### src/rtl/conv2d_seq_ctrl_pkg.sv
// Shared definitions for the 2-D convolution sequencer: state codes, defaults, sizing helpers.
// Latency: n/a (declarations only).
// Backpressure: n/a.
package conv_pkg;

    // Default geometry of the convolution engine
    localparam int DEF_IMG_W   = 8;
    localparam int DEF_IMG_H   = 8;
    localparam int DEF_K       = 3;
    localparam int DEF_STRIDE  = 1;
    localparam int DEF_MAC_LAT = 2;
    localparam int DEF_AW      = 6;

    // Sequencer state codes
    localparam logic [2:0] ST_IDLE  = 3'd0;
    localparam logic [2:0] ST_MAC   = 3'd1;
    localparam logic [2:0] ST_FLUSH = 3'd2;
    localparam logic [2:0] ST_EMIT  = 3'd3;
    localparam logic [2:0] ST_DONE  = 3'd4;

    // Number of valid window positions along one axis
    function automatic int out_dim(input int img, input int k, input int stride);
        return (img - k) / stride + 1;
    endfunction

    // Counter/index width for n values; never narrower than one bit so K=1 or a
    // single output row/column still yields a legal port
    function automatic int cnt_w(input int n);
        return (n > 1) ? $clog2(n) : 1;
    endfunction

endpackage

### src/rtl/conv2d_seq_ctrl_win_cnt.sv
// Nested window counters: kernel tap (kc inner, kr outer) and output pixel (ocol inner, orow outer).
// Latency: next-value outputs are combinational; the counters update on the following edge.
// Backpressure: advances only when the sequencer asserts tap_adv / pix_adv.
module conv_win_cnt import conv_pkg::*; #(
    parameter  int K     = DEF_K,
    parameter  int OUT_W = 6,
    parameter  int OUT_H = 6,
    localparam int KW    = cnt_w(K),
    localparam int CW    = cnt_w(OUT_W),
    localparam int RW    = cnt_w(OUT_H)
) (
    input  logic          clk,
    input  logic          rst_n,
    input  logic          clr,
    input  logic          tap_adv,
    input  logic          pix_adv,
    output logic [KW-1:0] kr_nx,
    output logic [KW-1:0] kc_nx,
    output logic [RW-1:0] orow_nx,
    output logic [CW-1:0] ocol_nx,
    output logic          last_tap,
    output logic          last_pixel
);

    logic [KW-1:0] kr;
    logic [KW-1:0] kc;
    logic [RW-1:0] orow;
    logic [CW-1:0] ocol;

    assign last_tap   = (kc == KW'(K - 1)) && (kr == KW'(K - 1));
    assign last_pixel = (ocol == CW'(OUT_W - 1)) && (orow == RW'(OUT_H - 1));

    // Next counter values: both pairs wrap to zero after their last position
    always_comb begin
        kr_nx   = kr;
        kc_nx   = kc;
        orow_nx = orow;
        ocol_nx = ocol;
        if (clr) begin
            kr_nx   = '0;
            kc_nx   = '0;
            orow_nx = '0;
            ocol_nx = '0;
        end else begin
            if (tap_adv) begin
                if (kc == KW'(K - 1)) begin
                    kc_nx = '0;
                    kr_nx = (kr == KW'(K - 1)) ? '0 : kr + KW'(1);
                end else begin
                    kc_nx = kc + KW'(1);
                end
            end
            if (pix_adv) begin
                if (ocol == CW'(OUT_W - 1)) begin
                    ocol_nx = '0;
                    orow_nx = (orow == RW'(OUT_H - 1)) ? '0 : orow + RW'(1);
                end else begin
                    ocol_nx = ocol + CW'(1);
                end
            end
        end
    end

    // Counter registers
    always_ff @(posedge clk) begin
        if (!rst_n) begin
            kr   <= '0;
            kc   <= '0;
            orow <= '0;
            ocol <= '0;
        end else begin
            kr   <= kr_nx;
            kc   <= kc_nx;
            orow <= orow_nx;
            ocol <= ocol_nx;
        end
    end

endmodule

### src/rtl/conv2d_seq_ctrl.sv
// 2-D convolution sequencer: walks output pixels in raster order, drives memory addresses and MAC controls.
// Latency: K*K + MAC_LAT + 1 cycles per pixel with out_ready high; all outputs registered.
// Backpressure: out_valid/out_row/out_col hold (MAC idle) until out_ready; abort overrides everything.
module conv2d_seq_ctrl import conv_pkg::*; #(
    parameter  int IMG_W   = DEF_IMG_W,
    parameter  int IMG_H   = DEF_IMG_H,
    parameter  int K       = DEF_K,
    parameter  int STRIDE  = DEF_STRIDE,
    parameter  int MAC_LAT = DEF_MAC_LAT,
    parameter  int AW      = DEF_AW,
    localparam int OUT_W   = out_dim(IMG_W, K, STRIDE),
    localparam int OUT_H   = out_dim(IMG_H, K, STRIDE),
    localparam int KAW     = cnt_w(K * K),
    localparam int KW      = cnt_w(K),
    localparam int RW      = cnt_w(OUT_H),
    localparam int CW      = cnt_w(OUT_W),
    localparam int FW      = cnt_w(MAC_LAT)
) (
    input  logic           clk,
    input  logic           rst_n,
    input  logic           start,
    input  logic           abort,
    output logic [AW-1:0]  img_addr,
    output logic [KAW-1:0] ker_addr,
    output logic           mac_en,
    output logic           acc_clr,
    output logic           out_valid,
    input  logic           out_ready,
    output logic [RW-1:0]  out_row,
    output logic [CW-1:0]  out_col,
    output logic           busy,
    output logic           done
);

    logic [2:0]     state;
    logic [2:0]     state_nx;
    logic [FW-1:0]  flush_cnt;
    logic [FW-1:0]  flush_nx;
    logic           tap_adv;
    logic           pix_adv;
    logic [KW-1:0]  kr_nx;
    logic [KW-1:0]  kc_nx;
    logic [RW-1:0]  orow_nx;
    logic [CW-1:0]  ocol_nx;
    logic           last_tap;
    logic           last_pixel;
    logic [AW-1:0]  img_nx;
    logic [KAW-1:0] ker_nx;

    conv_win_cnt #(
        .K     (K),
        .OUT_W (OUT_W),
        .OUT_H (OUT_H)
    ) u_cnt (
        .clk        (clk),
        .rst_n      (rst_n),
        .clr        (abort),
        .tap_adv    (tap_adv),
        .pix_adv    (pix_adv),
        .kr_nx      (kr_nx),
        .kc_nx      (kc_nx),
        .orow_nx    (orow_nx),
        .ocol_nx    (ocol_nx),
        .last_tap   (last_tap),
        .last_pixel (last_pixel)
    );

    // Addresses for the tap being issued next cycle; full 32-bit math, then truncated
    assign img_nx = AW'((32'(orow_nx) * 32'(STRIDE) + 32'(kr_nx)) * 32'(IMG_W)
                        + 32'(ocol_nx) * 32'(STRIDE) + 32'(kc_nx));
    assign ker_nx = KAW'(32'(kr_nx) * 32'(K) + 32'(kc_nx));

    // Next-state and counter-advance decisions; abort wins over everything
    always_comb begin
        state_nx = state;
        flush_nx = flush_cnt;
        tap_adv  = 1'b0;
        pix_adv  = 1'b0;
        if (abort) begin
            state_nx = ST_IDLE;
            flush_nx = '0;
        end else begin
            case (state)
                ST_IDLE: begin
                    if (start) state_nx = ST_MAC;
                end
                ST_MAC: begin
                    tap_adv = 1'b1;
                    if (last_tap) begin
                        state_nx = (MAC_LAT == 0) ? ST_EMIT : ST_FLUSH;
                        flush_nx = '0;
                    end
                end
                ST_FLUSH: begin
                    flush_nx = flush_cnt + FW'(1);
                    if (flush_cnt == FW'(MAC_LAT - 1)) state_nx = ST_EMIT;
                end
                ST_EMIT: begin
                    if (out_ready) begin
                        pix_adv  = 1'b1;
                        state_nx = last_pixel ? ST_DONE : ST_MAC;
                    end
                end
                ST_DONE: begin
                    state_nx = ST_IDLE;
                end
                default: begin
                    state_nx = ST_IDLE;
                end
            endcase
        end
    end

    // State register plus registered outputs decoded from the next state
    always_ff @(posedge clk) begin
        if (!rst_n) begin
            state     <= ST_IDLE;
            flush_cnt <= '0;
            img_addr  <= '0;
            ker_addr  <= '0;
            mac_en    <= 1'b0;
            acc_clr   <= 1'b0;
            out_valid <= 1'b0;
            out_row   <= '0;
            out_col   <= '0;
            busy      <= 1'b0;
            done      <= 1'b0;
        end else begin
            state     <= state_nx;
            flush_cnt <= flush_nx;
            mac_en    <= (state_nx == ST_MAC);
            acc_clr   <= (state_nx == ST_MAC) && (kr_nx == '0) && (kc_nx == '0);
            img_addr  <= (state_nx == ST_MAC) ? img_nx : '0;
            ker_addr  <= (state_nx == ST_MAC) ? ker_nx : '0;
            out_valid <= (state_nx == ST_EMIT);
            out_row   <= (state_nx == ST_EMIT) ? orow_nx : '0;
            out_col   <= (state_nx == ST_EMIT) ? ocol_nx : '0;
            busy      <= (state_nx != ST_IDLE);
            done      <= (state_nx == ST_DONE);
        end
    end

endmodule

### config.mk
export PLATFORM = ihp-sg13g2
export DESIGN_NAME = conv2d_seq_ctrl
export DESIGN_NICKNAME = d
export VERILOG_FILES = /design/src/rtl/conv2d_seq_ctrl_pkg.sv /design/src/rtl/conv2d_seq_ctrl_win_cnt.sv /design/src/rtl/conv2d_seq_ctrl.sv
export SDC_FILE = /design/constraint.sdc
export NUM_CORES = 1
export LEC_CHECK = 0
export BUFFER_PORTS_ARGS = -buffer_cell sg13g2_buf_2
export CORE_MARGIN = 24
export CORE_UTILIZATION = 30
export CTS_CLUSTER_DIAMETER = 100
export DETAILED_ROUTE_END_ITERATION = 12
export GPL_ROUTABILITY_DRIVEN = 0
export SYNTH_ARGS = -nofsm -noshare
export SYNTH_HDL_FRONTEND = slang
export SYNTH_SLANG_ARGS = --single-unit
### constraint.sdc
create_clock -name clk -period 1.7 [get_ports clk]
set_input_delay 0.085 -clock clk [delete_from_list [all_inputs] [get_ports clk]]
set_output_delay 0.085 -clock clk [all_outputs]
set_load 0.01 [all_outputs]
==> metrics.txt, run 1 <==
Crit Path Class flop to flop; worst path buffer plus inverter count 0; Peak Freq roughly 0.64 GHz; fin crit share a little over 90%; Starting Density 31.1%; slowest cell delay on critical path between 0.2 and 0.25 ns; internal power about 0.0013 W; Final HPWL DP ~4800 um; die extent in x between 150 and 200 um; area grow syn2layout 20.6%; Startpoint Class flop; setup violators final 0; Bufs on Longest Clock Path 2; slowest CP cell mux2_2; io pins 26; critical register-to-register path startpoint done; clk sinks 34; worst-skew pair later-pin latency about 0.23 ns; clk root buf buf_4; Layout Utilization 37.5%; worst hold slack between 0.03 and 0.04 ns; critical path arrival between 1.5 and 2 ns; DRC violations left 0; register area share after synthesis just under 50%; nets 294; Worst Setup EP img_addr[5]; Reg power frac a little over 70%; via density per instance 5.35; total gr overflow 0; clock transition at the registers of the reported paths about 0.040 ns; Synth area leader dfrbpq_1; Worst Tran Pin Value 0.283 ns; Max Cap Viol 0; outcome finished, final reports clean; Max Slew Vio Count 0; Netlist cell types 30; Cell Rows 27; CP dominant cell by count xnor2_1; vias in the first global route approximately 1600; critical-path cell list nand2b_2 > nor3_2 > and2_1 > mux2_2 > a221oi_1 > xnor2_1 > xnor2_1 > nor2_1; Final ANT Viol Nets 0; CTS tree built; Tap Cells 0; DP Worst Slack around 0.12 ns; Core Area roughly 11000 um^2; Final TNS setup 0 ns; global-route wire length before repair ~9600 um; Hold WC Path Type primary input to flop; share of cells above drive strength 1 around 14%; I/O Buffers 25; 1st-iter DRT viols around 120; flop-to-flop setup slack 0.13 ns; PD cells around 380 nW/um^2; CP delay by family, top simple AND/OR/NAND/NOR gates; Die Area 23600 um^2; P_leak 428 nW; Crit path required time around 1.8 ns; Avg Cell Area, Syn 15.7 um^2; total power approximately 0.0015 W; critical path depth in cells 8; Post-Syn Area roughly 3400 um^2; Critical Path Sink Type flop; top cell type's share of synthesized area approximately half; relative slew slack roughly nine tenths; Final WS setup approximately 0.13 ns; RSZ-0062 raised after global routing false; Tot GR Track Use roughly 3.7%; Sw Share ~15%; beginning of the critical path done; FF-to-FF path depth 8; post-CTS setup buffer count 0; Layout Skew a little under 0.005 ns; drt wl/cell 20.6 um; largest net degree at the start of global routing 9; critical-path maximum fanout 7; Inserted Diodes 0; Peak VDD IR roughly 5200 uV; H-tree depth 3; Final Hold Viols 0; Comb pwr share under 10%; synthesis-stage register bit count 34; initial antenna violation count 0; max-fanout violation count 0; min Tclk post-route 1.57 ns; total CTS buffers 9; Mapped Cells about 210; TritonRoute pass-1 iters 4; worst r2r dst img_addr[5]; top cells by area, synth dfrbpq_1 50%, nor2_1 6.7%, xnor2_1 4.8%; total number of vias about 1600; Synthesis Warnings 1; Final Routed Wirelength roughly 6000 um; Filler cells 724; P_sw ~0.00023 W; top_reg_cell synth dfrbpq_1; die height roughly 150 um; leading cell types in the layout, fill and taps excluded 34 x dfrbpq_1, 34 x tiehi, 31 x nor2_1, 25 x buf_2, 19 x inv_1; clock share of power 25.9%
-- sequential cells by signal, indices dropped and copies added (netlist names), 2 cells and up --
register	flops
img_addr	6
ker_addr	4
out_col	3
out_row	3
u_cnt.ocol	3
u_cnt.orow	3
state	2
u_cnt.kc	2
u_cnt.kr	2
-- synth_stat cells, types with 4 or more instances --
cell      instances
dfrbpq_1         34
nor2_1           31
o21ai_1          16
a21oi_1          15
nand2_1          15
inv_1            13
nor3_1           12
xnor2_1          11
nor2b_1           9
buf_1             7
a22oi_1           6
and2_1            6
nand2b_1          5
or4_1             5
or2_1             4
-- through the flow --
stage | std cells | area [um^2]
6_report | 293 | 4050
3_3_place_gp | 278 | 3880
3_5_place_dp | 278 | 3880
4_1_cts | 293 | 4040
2_1_floorplan | 247 | 3590
5_1_grt | 293 | 4050
-- how the worst min path moves through the flow --
stage / from / end / slack (ns) / cells past startpoint
global placement: rst_n / u_cnt.ocol[0] / 0.26 / 2
global route: rst_n / u_cnt.ocol[0] / 0.03 / 2
detailed placement: rst_n / u_cnt.kc[1] / 0.27 / 2
CTS: rst_n / u_cnt.ocol[0] / 0.03 / 2
finish: rst_n / u_cnt.ocol[0] / 0.04 / 2
floorplan: rst_n / u_cnt.kc[1] / 0.17 / 1
-- power groups by stage --
stage | combinational (W) | sequential [W] | clock, W
after global placement | 0.0000455 | 0.00110 | 0
after global routing | 0.0000532 | 0.00109 | 0.000448
final | 0.0000464 | 0.00109 | 0.000397
after floorplan | 0.0000276 | 0.00110 | 0
after CTS | 0.0000460 | 0.00109 | 0.000412
after detailed placement | 0.0000458 | 0.00110 | 0
-- kinds of logic (layout without fill, tap and decap cells) --
kind of cell / after synthesis / after routing / synth area share, %
compound gates: 42 / 42 / 12.4
xor+xnor: 13 / 13 / 5.63
buf+inv: 22 / 68 / 4.16
flops: 34 / 34 / 49.7
mux: 3 / 3 / 1.68
other cells: 1 / 34 / 0.216
simple gates: 99 / 99 / 26.3
-- layout make-up --
| class | instances | area, um^2 | area share, % |
|---|---|---|---|
| flip-flops and latches | 34 | 1670 | 41.2 |
| multi-input cells | 157 | 1550 | 38.3 |
| repair buffers | 40 | 352 | 8.70 |
| tie cells | 34 | 247 | 6.10 |
| clock buffers | 9 | 131 | 3.23 |
| inverters | 13 | 70.8 | 1.75 |
| clock inverters | 6 | 32.7 | 0.807 |
-- metal layers --
metal	wire, um	vias up	track usage (%)
Metal3	2780	32	6.15
Metal4	157	0	0
Metal1	-	871	-
Metal5	0	-	0
Metal2	3090	664	8.99
-- timing repair --
item                                    in CTS  in global routing
hold buffers                                 0                  0
gates resized for setup                      0                  1
endpoints found under the setup margin       0                  2
endpoints found under the hold margin        0                  0
No activity file was read; power rests on OpenSTA's default activity.
==> inputs of run 2 (changes only) <==
- RECOVER_POWER: unset -> 25
==> run 2 against run 1 <==
Net effect:
- sequential power about the same
- first-iteration DRC count down 7.8%
- final area down 0.58%
- highest routed layer unchanged
==> metrics.txt, run 2 (same netlist as run 1, synthesis figures left out) <==
Metal3 Track Usage GR 6.15% (unchanged); worst-skew pair later-pin latency 0.23 ns (about the same); flop-to-flop setup slack 0.13 ns (about the same); io pins 26 (unchanged); RSZ-0062 raised after global routing false (unchanged); worst path buffer plus inverter count 0 (unchanged); Starting Density 31.1% (unchanged); biggest regs img_addr: 6 flops, ker_addr: 4 flops (unchanged); beginning of the critical path done (unchanged); max-fanout violation count 0 (unchanged); setup violators final 0 (unchanged); drt wl/cell 20.5 um (was 20.6 um); Inserted Diodes 0 (unchanged); GR Util Metal4 0% (unchanged); Cell Rows 27 (unchanged); total CTS buffers 9 (unchanged); Final TNS setup 0 ns (unchanged); Peak Freq 0.637 GHz (was 0.638 GHz); critical-path maximum fanout 7 (unchanged); Core Area 10800 um^2 (unchanged); global-route wire length before repair 9590 um (unchanged); Worst Setup EP img_addr[5] (unchanged); Layout Skew 0.00495 ns (about the same); leading cell types in the layout, fill and taps excluded 34 x dfrbpq_1, 34 x tiehi, 31 x nor2_1, 27 x buf_1, 19 x inv_1 (was 34 x dfrbpq_1, 34 x tiehi, 31 x nor2_1, 25 x buf_2, 19 x inv_1); CP delay by family, top simple AND/OR/NAND/NOR gates (unchanged); TritonRoute pass-1 iters 4 (unchanged); Final ANT Viol Nets 0 (unchanged); Tot GR Track Use 3.71% (unchanged); hold path cells 2 (unchanged); via density per instance 5.34 (was 5.35); min Tclk post-route 1.57 ns (about the same); largest reg by FF count img_addr (unchanged); slowest cell delay on critical path 0.23 ns (about the same); Crit Path Class flop to flop (unchanged); FF-to-FF path depth 8 (unchanged); relative slew slack 88.7% (about the same); Layout Utilization 37.3% (was 37.5%); Metal2 Track Usage GR 8.99% (unchanged); total gr overflow 0 (unchanged); vias in the first global route 1561 (unchanged); I/O Buffers 25 (unchanged); P_leak 428 nW (about the same); largest net degree at the start of global routing 9 (unchanged); H-tree depth 3 (unchanged); nets 294 (unchanged); area grow syn2layout 19.9% (was 20.6%); busiest grt layer Metal2 (unchanged); Tap Cells 0 (unchanged); Bufs on Longest Clock Path 2 (unchanged); CP dominant cell by count xnor2_1 (unchanged); max FFs per register 6 (unchanged); Max Cap Viol 0 (unchanged); DRC violations left 0 (unchanged); Hold WC Path Type primary input to flop (unchanged); worst r2r dst img_addr[5] (unchanged); clock transition at the registers of the reported paths 0.04 ns (about the same); 1st-iter DRT viols 107 (was 116); Final Hold Viols 0 (unchanged); clk root buf buf_4 (unchanged); fin crit share 92.3% (about the same); initial antenna violation count 0 (unchanged); critical register-to-register path startpoint done (unchanged); post-CTS setup buffer count 0 (unchanged); Die Area 23600 um^2 (unchanged); slowest CP cell mux2_2 (unchanged); share of cells above drive strength 1 9.22% (was 13.7%); Startpoint Class flop (unchanged); Critical Path Sink Type flop (unchanged); total number of vias 1565 (was 1567); Final Routed Wirelength 6000 um (was 6030 um); clk sinks 34 (unchanged); critical path depth in cells 8 (unchanged); Final HPWL DP 4800 um (unchanged); critical path arrival 1.68 ns (about the same); Worst Tran Pin Value 0.284 ns (was 0.283 ns); Max Slew Vio Count 0 (unchanged); outcome finished, final reports clean (unchanged); Peak VDD IR 5220 uV (about the same); Crit path required time 1.81 ns (about the same); critical-path cell list nand2b_2 > nor3_2 > and2_1 > mux2_2 > a221oi_1 > xnor2_1 > xnor2_1 > nor2_1 (unchanged); CTS tree built (unchanged); die height 154 um (unchanged); PD cells 381 nW/um^2 (was 379 nW/um^2); die extent in x 154 um (unchanged)
run 2: cell types whose count changed in the layout (fill, tap and decap cells not counted):
cell and change:
buf_1 +13, buf_2 -13
run 2: worst min-delay path by stage:
stage | from | endpoint | slack (ns)
finish | rst_n | u_cnt.ocol[0] | 0.03
global placement | rst_n | u_cnt.ocol[0] | 0.26
CTS | rst_n | u_cnt.ocol[0] | 0.03
global route | rst_n | u_cnt.ocol[0] | 0.03
detailed placement | rst_n | u_cnt.kc[1] | 0.27
floorplan | rst_n | u_cnt.kc[1] | 0.17
run 2: final cells by class:
type | instances | area, um^2
fill | 728 | 6760
sequential | 34 | 1670
multi-input combinational | 157 | 1550
timing repair buffer | 40 | 328
tie | 34 | 247
clock buffer | 9 | 131
inverter | 13 | 70.8
clock inverter | 6 | 32.7
run 2: metal layers:
metal   routed length (um)  up-vias
Metal1                   -      871
Metal5                   0        -
Metal4                 236        0
Metal2                3000      655
Metal3                2760       39
run 2: where the power goes:
group	total (W)	internal, W	switching [W]
sequential	0.00109	0.00109	0.00000188
combinational	0.0000458	0.0000145	0.0000313
clock	0.000397	0.000204	0.000193
run 2: metrics by stage:
step           std cells  total power [W]  hold slack (ns)  area (um^2)  setup slack [ns]
3_5_place_dp         278          0.00115            0.269         3880             0.117
2_1_floorplan        247          0.00113            0.172         3590             0.227
3_3_place_gp         278          0.00115            0.262         3880             0.156
5_1_grt              293          0.00159           0.0269         4020          0.000624
4_1_cts              293          0.00155           0.0300         4040             0.108
6_report             293          0.00153           0.0317         4020             0.131
run 2: repair_timing:
item | CTS | global route
resized for setup | 0 | 1
endpoints found under the setup margin | 0 | 2
hold buffers | 0 | 0
==> inputs of run 3 (changes only) <==
- CTS_BUF_LIST: unset -> sg13g2_buf_8
- PLACE_DENSITY: unset -> 0.58
==> run 3 against run 2 <==
Net effect:
- largest power group unchanged
- power is 15% higher
- core utilization is 1.1 points higher
- worst hold slack better by 0.047 ns
- worst setup slack better by 0.028 ns
- critical path depth is 1 higher
==> metrics.txt, run 3 (same netlist as run 1, synthesis figures left out) <==
outcome finished, final reports clean (unchanged); TritonRoute pass-1 iters 4 (unchanged); slowest cell delay on critical path 0.25 ns (was 0.23 ns); min Tclk post-route 1.54 ns (was 1.57 ns); Die Area 23600 um^2 (unchanged); Bufs on Longest Clock Path 2 (unchanged); Starting Density 31.1% (unchanged); Final HPWL DP 4810 um (was 4800 um); Metal2 Wirelength 3180 um (was 3000 um); total number of vias 1546 (was 1565); total CTS buffers 9 (unchanged); Peak VDD IR 3020 uV (was 5220 uV); global-route wire length before repair 9600 um (was 9590 um); Layout Skew 0.00516 ns (was 0.00495 ns); total power 0.00176 W (was 0.00153 W); via density per instance 5.21 (was 5.34); fin crit share 90.6% (was 92.3%); area grow syn2layout 23.5% (was 19.9%); Core Area 10800 um^2 (unchanged); biggest regs img_addr: 6 flops, ker_addr: 4 flops (unchanged); vias in the first global route 1604 (was 1561); Hold WC Path Type primary input to flop (unchanged); critical path arrival 1.60 ns (was 1.68 ns); H-tree depth 3 (unchanged); worst hold slack 0.0790 ns (was 0.0317 ns); DRC violations left 0 (unchanged); relative slew slack 89.3% (was 88.7%); Final TNS setup 0 ns (unchanged); max-fanout violation count 0 (unchanged); Tap Cells 0 (unchanged); Crit path required time 1.76 ns (was 1.81 ns); Metal4 WL 77 um (was 236 um); CTS Hold Bufs 0 (unchanged); Peak Freq 0.649 GHz (was 0.637 GHz); CTS tree built (unchanged); drt wl/cell 20.3 um (was 20.5 um); Startpoint Class flop (unchanged); clk sinks 34 (unchanged); share of cells above drive strength 1 10.1% (was 9.22%); Final Routed Wirelength 6040 um (was 6000 um); Tot GR Track Use 3.76% (was 3.71%); die height 154 um (unchanged); max FFs per register 6 (unchanged); 1st-iter DRT viols 59 (was 107); largest reg by FF count img_addr (unchanged); initial antenna violation count 0 (unchanged); Critical Path Sink Type flop (unchanged); worst-skew pair later-pin latency 0.18 ns (was 0.23 ns); Max Slew Vio Count 0 (unchanged); Max Cap Viol 0 (unchanged); setup violators final 0 (unchanged); PD cells 426 nW/um^2 (was 381 nW/um^2); Metal3 Wirelength 2780 um (was 2760 um); critical-path cell list nand2b_2 > buf_1 > or4_1 > nand2_1 > nor2_1 > a221oi_1 > xnor2_1 > xnor2_1 > nor2_1 (was nand2b_2 > nor3_2 > and2_1 > mux2_2 > a221oi_1 > xnor2_1 > xnor2_1 > nor2_1); Crit Path Class flop to flop (unchanged); Worst Tran Pin Value 0.269 ns (was 0.284 ns); RSZ-0062 raised after global routing false (unchanged); DP Worst Slack 0.0946 ns (was 0.117 ns); clk root buf buf_8 (was buf_4); slowest CP cell or4_1 (was mux2_2); critical-path maximum fanout 7 (unchanged); nets 298 (was 294); Final WS setup 0.160 ns (was 0.131 ns); Final Hold Viols 0 (unchanged); clock transition at the registers of the reported paths 0.03 ns (was 0.04 ns); leading cell types in the layout, fill and taps excluded 34 x dfrbpq_1, 34 x tiehi, 31 x nor2_1, 29 x buf_1, 19 x inv_1 (was 34 x dfrbpq_1, 34 x tiehi, 31 x nor2_1, 27 x buf_1, 19 x inv_1); Final ANT Viol Nets 0 (unchanged); I/O Buffers 25 (unchanged); largest net degree at the start of global routing 9 (unchanged); die extent in x 154 um (unchanged); total gr overflow 0 (unchanged); Cell Rows 27 (unchanged); Inserted Diodes 0 (unchanged); P_leak 427 nW (was 428 nW); io pins 26 (unchanged)
run 3: changes by cell type in the layout (fill, tap and decap cells not counted), sizes merged:
cell  change
buf       +4
run 3: worst paths after layout:
kind | start | end | slack, ns | cells past startpoint
worst min register to register | flush_cnt | flush_cnt | 0.32 | 2
worst min-delay path | rst_n | u_cnt.ocol[0] | 0.08 | 2
worst max register to register | done | img_addr[5] | 0.16 | 9
worst max-delay path | done | img_addr[5] | 0.16 | 9
run 3: layout make-up:
type                            count  area (um^2)
Multi-Input combinational cell    157         1550
Clock buffer                        9          212
Clock inverter                      6         32.7
Sequential cell                    34         1670
Timing Repair Buffer               44          361
Fill cell                         703         6640
Inverter                           13         70.8
Tie cell                           34          247
run 3: per-stage QoR:
stage / util [%] / cell area [um^2] / std cells
4_1_cts: 38.3 / 4120 / 293
5_1_grt: 38.4 / 4140 / 297
6_report: 38.4 / 4140 / 297
3_3_place_gp: 36.0 / 3880 / 278
3_5_place_dp: 36.0 / 3880 / 278
2_1_floorplan: - / 3590 / 247
run 3: what timing repair did:
action                     4_1_cts  5_1_grt
resized for setup                0        2
setup endpoints to repair        0        4
setup buffers                    0        4
run 3: critical path: cells and delay by family, from the launching register on:
family                    cells  cell delay [ns]
buffers and inverters         1             0.14
DFF                           1             0.22
AOI/OAI and AO/OA             1             0.18
xor gates and xnor gates      2             0.24
and+or+nand+nor               5             0.63
run 3: power by group:
part           internal, W  switching (W)  total (W)
clock             0.000398       0.000227   0.000626
sequential         0.00109     0.00000210    0.00109
combinational    0.0000144      0.0000309  0.0000453
total              0.00150       0.000260    0.00176
run 3: routing by layer:
layer / part of all wire, % / vias up / GRT usage (%)
Metal1: - / 881 / -
Metal2: 53 / 648 / 8.99
Metal3: 46 / 17 / 6.33
Metal4: 1.3 / 0 / 0
Metal5: 0 / - / 0
